==> src/rtl/instr_fetch.sv <==
// rtl/instr_fetch.sv - instruction-fetch stage in front of a synchronous-read instruction RAM
//
// Purpose:
//   Drives the instruction RAM read address every cycle and absorbs the RAM's
//   one-cycle read latency. It handles stall (re-read the same word) and
//   redirect (restart at a new word index). It hands a valid instruction/PC
//   pair to decode.
//
// Ports:
//   clk          in   1           single clock, posedge
//   reset        in   1           asynchronous, active-high
//   stall        in   1           decode cannot accept; hold current instruction
//   redirect     in   1           taken branch/jump; restart fetch at redirect_pc
//   redirect_pc  in   PC_WIDTH    redirect target word index
//   imem_addr    out  PC_WIDTH    RAM read address (combinational)
//   imem_dout    in   DATA_WIDTH  RAM read data for the address sampled last posedge
//   instr_out    out  DATA_WIDTH  instruction to decode (equals imem_dout)
//   pc_out       out  PC_WIDTH    word index of instr_out
//   instr_valid  out  1           instr_out/pc_out meaningful
//   perf_fetched out  32          (INSTR_FETCH_PERF_EN only) RUN cycles delivering an instruction
//   perf_stalled out  32          (INSTR_FETCH_PERF_EN only) RUN cycles held by stall
//
// Optional feature macro: INSTR_FETCH_PERF_EN

module instr_fetch #(
  parameter int PC_WIDTH   = 9,
  parameter int DATA_WIDTH = 32,
  parameter int RESET_PC   = 0
) (
  input  logic                  clk,
  input  logic                  reset,
  input  logic                  stall,
  input  logic                  redirect,
  input  logic [PC_WIDTH-1:0]   redirect_pc,
  output logic [PC_WIDTH-1:0]   imem_addr,
  input  logic [DATA_WIDTH-1:0] imem_dout,
  output logic [DATA_WIDTH-1:0] instr_out,
  output logic [PC_WIDTH-1:0]   pc_out,
`ifdef INSTR_FETCH_PERF_EN
  output logic [31:0]           perf_fetched,
  output logic [31:0]           perf_stalled,
`endif
  output logic                  instr_valid
);

  localparam logic [0:0] ST_BOOT = 1'b0;
  localparam logic [0:0] ST_RUN  = 1'b1;

  localparam logic [PC_WIDTH-1:0] LP_RESET_PC = PC_WIDTH'(RESET_PC);

  logic [0:0]          r_state;
  logic [PC_WIDTH-1:0] r_f_pc;     // address whose data is on imem_dout now
  logic                r_f_valid;

  logic [PC_WIDTH-1:0] w_pc_inc;
  logic [PC_WIDTH-1:0] w_next_pc;

  // Natural modulo-2^PC_WIDTH wrap; no bubble on rollover.
  assign w_pc_inc = r_f_pc + PC_WIDTH'(1);

  // The next-address choice is also the value f_pc takes at the next posedge.
  // So the RAM address and the registered PC can never disagree.
  always_comb begin
    w_next_pc = w_pc_inc;
    if (reset) begin
      w_next_pc = LP_RESET_PC;
    end else if (redirect) begin
      w_next_pc = redirect_pc;
    end else if (r_state == ST_BOOT) begin
      w_next_pc = LP_RESET_PC;
    end else if (stall) begin
      w_next_pc = r_f_pc;
    end
  end

  always_ff @(posedge clk or posedge reset) begin
    if (reset) begin
      r_state   <= ST_BOOT;
      r_f_pc    <= LP_RESET_PC;
      r_f_valid <= 1'b0;
    end else begin
      r_state   <= ST_RUN;
      r_f_pc    <= w_next_pc;
      r_f_valid <= 1'b1;
    end
  end

  assign imem_addr   = w_next_pc;
  assign instr_out   = imem_dout;
  assign pc_out      = r_f_pc;
  // Registered only: no combinational path from stall/redirect to valid.
  assign instr_valid = r_f_valid;

`ifdef INSTR_FETCH_PERF_EN
  logic [31:0] r_perf_fetched;
  logic [31:0] r_perf_stalled;
  logic        w_run_active;

  assign w_run_active = (r_state == ST_RUN) && r_f_valid && !redirect;

  always_ff @(posedge clk or posedge reset) begin
    if (reset) begin
      r_perf_fetched <= 32'd0;
      r_perf_stalled <= 32'd0;
    end else if (w_run_active) begin
      if (stall) begin
        r_perf_stalled <= r_perf_stalled + 32'd1;
      end else begin
        r_perf_fetched <= r_perf_fetched + 32'd1;
      end
    end
  end

  assign perf_fetched = r_perf_fetched;
  assign perf_stalled = r_perf_stalled;
`endif

endmodule

==> config.mk <==
export PLATFORM = ihp-sg13g2
export DESIGN_NAME = instr_fetch
export DESIGN_NICKNAME = d
export VERILOG_FILES = /design/src/rtl/instr_fetch.sv
export SDC_FILE = /design/constraint.sdc
export NUM_CORES = 1
export LEC_CHECK = 0
export ABC_AREA = 0
export BUFFER_PORTS_ARGS = -buffer_cell sg13g2_buf_2
export CELL_PAD_IN_SITES_DETAIL_PLACEMENT = 1
export CELL_PAD_IN_SITES_GLOBAL_PLACEMENT = 2
export CORE_UTILIZATION = 16
export CTS_CLUSTER_SIZE = 6
export DETAILED_ROUTE_END_ITERATION = 10
export GPL_TIMING_DRIVEN = 0
export HOLD_SLACK_MARGIN = 0.08
export MAX_ROUTING_LAYER = Metal4
export PLACE_DENSITY_LB_ADDON = 0.1
export SLEW_MARGIN = 20
export SYNTH_ARGS = -nofsm -noshare
export SYNTH_HDL_FRONTEND = slang
export SYNTH_SLANG_ARGS = --single-unit
==> constraint.sdc <==
create_clock -name clk -period 1.8 [get_ports clk]
set_input_delay 0.18 -clock clk [delete_from_list [all_inputs] [get_ports clk]]
set_output_delay 0.18 -clock clk [all_outputs]
set_load 0.01 [all_outputs]
==> impl_metrics.yaml, run 1 <==
run_status:
  outcome: "finished clean"
die:
  rows: 22
  coreArea_mm2: 0.00699
  fp.dieW_um: 120
  die_area_mm2: 0.0143
  die_h_um: 120
  pin_count: 96
  initial_core_util_pct: 16.4
  tapCellCount: 0
cells_and_area:
  area_growth_pct: 54.9
  antenna_cells: 0
  ff_latch_area_um2: 490
  multi_input_area_um2: 412
  fin_util_pct: 25.4
  fill_cells: 561
  drive_gt1_share_pct: 43.8
  fin_nets: 200
critical_path:
  path_buf_inv: 2
  path_max_fanout: 8
  cp_data_required_time_ns: 1.62
  cp_cell_sequence: "nor2b_2, buf_1, nand4_1, xor2_1, o21ai_1, buf_2"
  crit_type: "flip-flop to primary output"
  worst_path_max_delay_cell: "dfrbpq_1"
  slowest_delay_ns: 0.20
  end_kind: "primary output"
  crit_arrival_ns: 1.20
  critPathTopFamily: "buffers and inverters"
  critPathLaunchType: "flip-flop"
routing:
  wirelength_metal2_um: 2180
  highest_layer: "Metal3"
  viasPerCell: 4.39
  drtPass1Iterations: 4
  metal3_length_um: 2300
  drc_errors: 0
  totalWireLength_um: 4490
  vias: 671
  wl_metal4_um: 0
  drt_iter0_markers: 17
  wl_per_cell_um: 29.3
  final_antenna_net_count: 0
global_route:
  grtUsageTotal_pct: 5.66
  gr-total-overflow: 0
  grt_pass1_vias: 765
  grt_max_degree: 9
  grt_pass1_wl_um: 6080
  antenna_found_initial: 0
cts:
  postCtsSetupRepairBufs: 0
  cts.sinks: 10
  ctsHtreeMaxLevel: 1
  ctsResizeCount: 0
  clk_latency_ns: 0.17
  cts_tree: "built"
  clk_pin_slew_ns: 0.04
  cts_buffers: 3
  clock-root-buffer: "buf_4"
  cts_hold_buf: 0
  clockBufferDepth: 2
timing:
  period_minus_slack_ns: 1.38
  rsz0062_at_grt: "no"
  period_share_pct: 76.5
  fin_tns_setup_ns: 0
  finalMaxSlewViolations: 0
  setup_viol: 0
  worst_pin_slew_ns: 0.342
  hold_viol: 0
  relSlewSlack_pct: 86.4
  clock.fmax_mhz: 726
  drv_fanout: 0
  skew_ns: 0.00243
power:
  p_leak_nw: 317
  ir_drop_mv: 2.27
  p_per_area_mw_per_mm2: 300
run:
  maxCapViolations: 0
synth:
  syn_inst: 85
  yosysTopAreaCell: "dfrbpq_1"
  syn_avg_cell_area_um2: 13.5
  synth-seq-area-share_pct: 42.7
  synthXorXnorAreaFrac_pct: 10.1
  synthSimpleGateAreaFrac_pct: 18.4
  yosysMostFrequentCell: "buf_1"
  synth-compound-area-share_pct: 7.43
  ys_types: 16
  synthesis.area_mm2: 0.00115
  synth_comb_area_leader: "buffers and inverters"
  yosys_warnings: 1
  yosys-mux-area-fraction_pct: 0
  synth_nets: 130
  synthTopCellsByCount: "32 x buf_1, 10 x dfrbpq_1, 10 x nand2_1"
  synth_ff_type: "dfrbpq_1"
  synth_area_leaders: "dfrbpq_1 43%, buf_1 20%, xor2_1 10%"
  synth_top_area_share_pct: 42.7
  ys_seq_elements: 10
placement:
  io_buffers: 63
  globalplace.congestion: 0.634
  dp_hpwl_um: 4010
worst_hold_path:
  hold_path_class: "input pin to flip-flop"
[through the flow]
stage                     instances  hold WS, ns  worst slack [ns]  instance area (um2)  total power [mW]
after floorplan                  85        0.266             0.799                 1150             0.366
after global placement          148        0.341             0.441                 1720             0.425
after detailed placement        150        0.346             0.362                 1730             0.428
after CTS                       153        0.163             0.360                 1780             0.542
after global routing            153        0.165             0.234                 1780             0.559
final                           153        0.165             0.422                 1780             0.532
[sequential cells by signal, summed over array words and instances, names as in the netlist]
signal	count
pc_out	9
instr_valid	1
[metal layers]
| metal | global-route usage, % | up-vias |
|---|---|---|
| Metal1 | - | 391 |
| Metal2 | 9.15 | 280 |
| Metal3 | 7.30 | 0 |
| Metal4 | 0 | 0 |
| Metal5 | - | - |
[final cells by class]
class,count,share of cell area (%)
inverters,1,0.306
flip-flops and latches,10,27.6
multi-input cells,41,23.2
tie cells,1,0.409
plain buffers,32,13.1
repair buffers,65,33.0
clock buffers,3,2.45
[worst paths after layout]
check / startpoint / endpoint / slack, ns / cells after the start
min reg2reg: pc_out[8] / pc_out[8] / 0.40 / 2
min in group asynchronous: reset / pc_out[4] / 0.31 / 2
max: pc_out[0] / imem_addr[4] / 0.42 / 6
max reg2reg: pc_out[0] / pc_out[4] / 0.75 / 5
max in group asynchronous: reset / pc_out[7] / 1.19 / 3
min: reset / pc_out[0] / 0.16 / 2
[worst register-to-register path, stage delays in order, from the launching register on]
cell      delay, ns
dfrbpq_1       0.20
nor2b_2        0.12
buf_1          0.18
nand4_1        0.17
xor2_1         0.13
o21ai_1        0.11
[power by group]
group          total [mW]  internal (mW)  switching (mW)
combinational       0.103         0.0535          0.0490
sequential          0.318          0.311         0.00675
clock               0.112         0.0612          0.0502
total               0.532          0.426           0.106
[placed cells by master (no fill, tap or decap), types with 3 or more instances in the layout]
master | synthesis | layout
nand2_1 | 10 | 10
o21ai_1 | 7 | 7
buf_2 | 0 | 63
dfrbpq_1 | 10 | 10
nand4_1 | 3 | 3
buf_1 | 32 | 34
xor2_1 | 8 | 8
buf_4 | 0 | 3
nor2b_1 | 3 | 3
[logic make-up after synthesis]
logic type             after synthesis
buffers and inverters               33
AND/OR/NAND/NOR                     24
flip-flops                          10
AO/OA/AOI/OAI                        9
XOR/XNOR                             8
other                                1
Power figures use the tool's default switching activity.
==> run 2, diff against run 1 <==
Settings changed: CORE_UTILIZATION 16 to 14.
Clock period 1.8 ns to 1.2 ns, I/O delays scaled along.
==> impl_metrics.yaml, run 2 (synthesis gave the netlist of run 1 again) <==
run_status:
  outcome: "finished with violations"
  violations: "setup timing"
cts:
  clock-root-buffer: "buf_4"
  ctsHtreeMaxLevel: 1
  cts.sinks: 10
  clk_latency_ns: 0.17
  clk_pin_slew_ns: 0.05
  cts_tree: "built"
  cts_hold_buf: 0
  clockBufferDepth: 2
  cts_buffers: 3
cells_and_area:
  ff_latch_area_um2: 497
  area_growth_pct: 67.1
  mostFrequentLayoutCells: "64 x buf_2, 46 x buf_1, 8 x nand2_1, 8 x xor2_1, 7 x o21ai_1"
  fill_cells: 626
  layout_commonest_cell: "buf_2"
  drive_gt1_share_pct: 46.1
  multi_input_area_um2: 425
  antenna_cells: 0
  largest_reg_flops: 9
  fin_nets: 214
critical_path:
  end_kind: "primary output"
  reg2reg_from: "pc_out[0]"
  path_buf_inv: 2
  cp_data_required_time_ns: 1.08
  path_max_fanout: 8
  ff2ff_setup_slack_ns: 0.17
  r2r-end: "pc_out[7]"
  critPathTopFamily: "simple AND/OR/NAND/NOR gates"
  worst_path_max_delay_cell: "dfrbpq_1"
  critPathLaunchType: "flip-flop"
  crit_arrival_ns: 1.10
  cp-endpoint: "imem_addr[7]"
  cp_cell_sequence: "nor2b_2, buf_8, nand4_1, xor2_1, o21ai_1, buf_2"
  slowest_delay_ns: 0.19
  worstRegToRegCells: 6
  crit_type: "flip-flop to primary output"
  cp.depth: 6
  critPathLaunch: "pc_out[0]"
timing:
  worst_pin_slew_ns: 0.357
  period_share_pct: 102
  clock.fmax_mhz: 817
  finalMaxSlewViolations: 0
  relSlewSlack_pct: 85.8
  whs_ns: 0.105
  rsz0062_at_grt: "yes"
  hold_viol: 0
  drv_fanout: 0
  skew_ns: 0.00546
  setup_viol: 1
  period_minus_slack_ns: 1.22
  timing.final.ws_setup_ns: -0.0240
global_route:
  grt_max_degree: 9
  grtUsageTotal_pct: 5.69
  grt_pass1_vias: 810
  antenna_found_initial: 0
  gr-total-overflow: 0
  grt_pass1_wl_um: 6700
routing:
  viasPerCell: 4.41
  drtPass1Iterations: 4
  final_antenna_net_count: 0
  drc_errors: 0
  wl_per_cell_um: 29.0
  vias: 736
  totalWireLength_um: 4840
  drt_iter0_markers: 28
placement:
  dp_hpwl_um: 4170
  io_buffers: 63
  globalplace.congestion: 0.669
  dp_slack_ns: -0.124
die:
  tapCellCount: 0
  die_h_um: 126
  pin_count: 96
  coreArea_mm2: 0.00785
  fp.dieW_um: 126
  initial_core_util_pct: 14.6
  die_area_mm2: 0.0158
  rows: 23
power:
  p_leak_nw: 364
  p_per_area_mw_per_mm2: 427
  ir_drop_mv: 2.12
run:
  maxCapViolations: 0
worst_hold_path:
  hold_path_class: "input pin to flip-flop"
==> run 2: how the worst min path moves through the flow <==
| stage | startpoint | to | slack (ns) | cells past startpoint |
|---|---|---|---|---|
| after floorplan | reset | pc_out[0] | 0.21 | 1 |
| after global placement | reset | pc_out[0] | 0.28 | 2 |
| after detailed placement | reset | pc_out[0] | 0.28 | 2 |
| after CTS | reset | pc_out[0] | 0.09 | 2 |
| after global routing | reset | pc_out[1] | 0.11 | 2 |
| final | reset | pc_out[1] | 0.11 | 2 |
==> run 2: per-layer routing <==
layer	up-vias	share of wire (%)	GRT usage [%]	wire [um]
Metal5	-	0	-	0
Metal4	0	0.12	0	6
Metal3	4	44	6.19	2130
Metal2	314	56	10.7	2710
Metal1	418	-	-	-
==> run 2: power breakdown <==
group / switching [mW] / total [mW] / internal (mW)
logic: 0.0832 / 0.172 / 0.0887
clock network: 0.0781 / 0.170 / 0.0919
registers: 0.00621 / 0.475 / 0.469
total: 0.167 / 0.818 / 0.650
==> run 2: what timing repair did <==
item                                    in CTS  in global routing
setup buffers                                7                  7
gates resized for setup                      8                  4
endpoints found under the setup margin       8                  7
pin swaps                                    6                  7
==> run 2: final cells by class <==
cell class	instances	share of cell area, %
repair buffers	79	36.8
flip-flops and latches	10	25.9
multi-input cells	41	22.2
plain buffers	32	12.1
clock buffers	3	2.27
tie cells	1	0.379
inverters	1	0.284
==> run 2: metrics by stage <==
step | utilization (%) | cell area [um2] | instances | TNS [ns] | power [mW]
floorplan | - | 1150 | 85 | 0 | 0.550
global placement | 21.9 | 1720 | 148 | -0.371 | 0.639
detailed placement | 22.1 | 1730 | 150 | -0.845 | 0.642
CTS | 23.6 | 1850 | 160 | -0.0478 | 0.822
global route | 24.4 | 1920 | 167 | -0.458 | 0.854
finish | 24.4 | 1920 | 167 | -0.0240 | 0.818
==> run 3, diff against run 2 <==
Settings changed: GPL_TIMING_DRIVEN 0 to default, REMOVE_ABC_BUFFERS from default to 1.
==> impl_metrics.yaml, run 3 (synthesis gave the netlist of run 1 again) <==
cells_and_area:
  layout_commonest_cell: "buf_2"
  antenna_cells: 0
  drive_gt1_share_pct: 40.0
  fin_nets: 152
  mostFrequentLayoutCells: "33 x buf_2, 16 x buf_1, 9 x nand2_1, 8 x xor2_1, 8 x dfrbpq_1"
  largest_reg_flops: 9
  area_growth_pct: 20.9
  final_area_mm2: 0.00139
placement:
  globalplace.congestion: 0.572
  dpl_cell_area_mm2: 0.00125
  io_buffers: 31
  dp_hpwl_um: 3420
die:
  fp.dieW_um: 126
  die_area_mm2: 0.0158
  tapCellCount: 0
  coreArea_mm2: 0.00785
  die_h_um: 126
  pin_count: 96
  rows: 23
  initial_core_util_pct: 14.6
routing:
  drtPass1Iterations: 3
  drt_iter0_markers: 19
  drc_errors: 0
  vias: 569
  wl_metal4_um: 0
  viasPerCell: 5.42
  totalWireLength_um: 4400
  metal3_length_um: 2210
  wl_per_cell_um: 41.9
  wirelength_metal2_um: 2180
  final_antenna_net_count: 0
power:
  p_leak_nw: 398
  p_per_area_mw_per_mm2: 540
  ir_drop_mv: 3.10
  finalPower_uw: 749
timing:
  period_share_pct: 103
  period_minus_slack_ns: 1.23
  clock.fmax_mhz: 810
  skew_ns: 0.000791
  relSlewSlack_pct: 89.1
  worst_pin_slew_ns: 0.273
  setup_viol: 4
  timing.final.ws_setup_ns: -0.0348
  finalMaxSlewViolations: 0
  drv_fanout: 0
  hold_viol: 0
  rsz0062_at_grt: "yes"
run_status:
  violations: "setup timing"
  outcome: "finished with violations"
critical_path:
  path_max_fanout: 8
  critPathLaunchType: "flip-flop"
  crit_arrival_ns: 1.11
  end_kind: "primary output"
  crit_type: "flip-flop to primary output"
  cp_data_required_time_ns: 1.08
global_route:
  antenna_found_initial: 0
  grt_pass1_vias: 653
  gr-total-overflow: 0
  grt_max_degree: 9
  grt_pass1_wl_um: 6060
  grtUsageTotal_pct: 5.36
cts:
  clk_latency_ns: 0.17
  cts_tree: "built"
  cts_buffers: 3
  clock-root-buffer: "buf_4"
  clk_pin_slew_ns: 0.05
  clockBufferDepth: 2
  ctsHtreeMaxLevel: 1
  cts.sinks: 10
  cts_hold_buf: 0
run:
  maxCapViolations: 0
worst_hold_path:
  hold_path_class: "input pin to flip-flop"
## run 3: changes by cell type in the layout (fill, tap and decap cells not counted), sizes merged
cell	before	now
buf	114	52
## run 3: where the power goes
| group | internal [mW] | switching (mW) |
|---|---|---|
| clock | 0.0921 | 0.0875 |
| combinational | 0.0461 | 0.0479 |
| sequential | 0.468 | 0.00727 |
| total | 0.606 | 0.143 |
## run 3: what timing repair did
action,CTS,global route
pin swaps,4,5
setup buffers,4,7
setup endpoints to repair,8,8
gates resized for setup,2,5
## run 3: worst paths after layout
path / cells after the start / from / slack, ns / to
max: 6 / pc_out[0] / -0.03 / imem_addr[3]
min: 2 / reset / 0.10 / pc_out[1]
max reg2reg: 6 / pc_out[3] / 0.20 / pc_out[5]
min reg2reg: 2 / pc_out[8] / 0.37 / pc_out[8]
max in group asynchronous: 3 / reset / 0.62 / pc_out[6]
min in group asynchronous: 2 / reset / 0.24 / pc_out[0]
## run 3: worst max-delay path, stage by stage, from the launching register on
cell,delay (ns)
dfrbpq_1,0.19
nor2b_2,0.20
buf_1,0.11
nand3_1,0.09
xor2_1,0.12
o21ai_1,0.11
buf_2,0.11
## run 3: layout make-up
class                   instances  area, um2
clock buffers                   3       43.5
fillers                       619       6460
inverters                       1       5.44
multi-input cells              41        421
flip-flops and latches         10        494
tie cells                       1       7.26
repair buffers                 49        415
## run 3: metrics by stage
stage | setup TNS [ns] | cells | utilization, % | hold WS, ns | setup slack [ns]
finish | -0.0509 | 105 | 17.7 | 0.102 | -0.0348
global route | -0.764 | 105 | 17.7 | 0.104 | -0.132
CTS | -0.188 | 98 | 16.9 | 0.0944 | -0.0533
detailed placement | 0 | 91 | 15.9 | 0.240 | 0.114
global placement | 0 | 91 | 15.9 | 0.240 | 0.113
floorplan | 0 | 53 | - | 0.206 | 0.219
## run 3: per-layer routing
layer / global-route usage, % / part of all wire [%] / vias up
Metal5: - / 0 / -
Metal4: 0 / 0 / 0
Metal3: 7.35 / 50 / 0
Metal2: 8.06 / 50 / 276
Metal1: - / - / 293
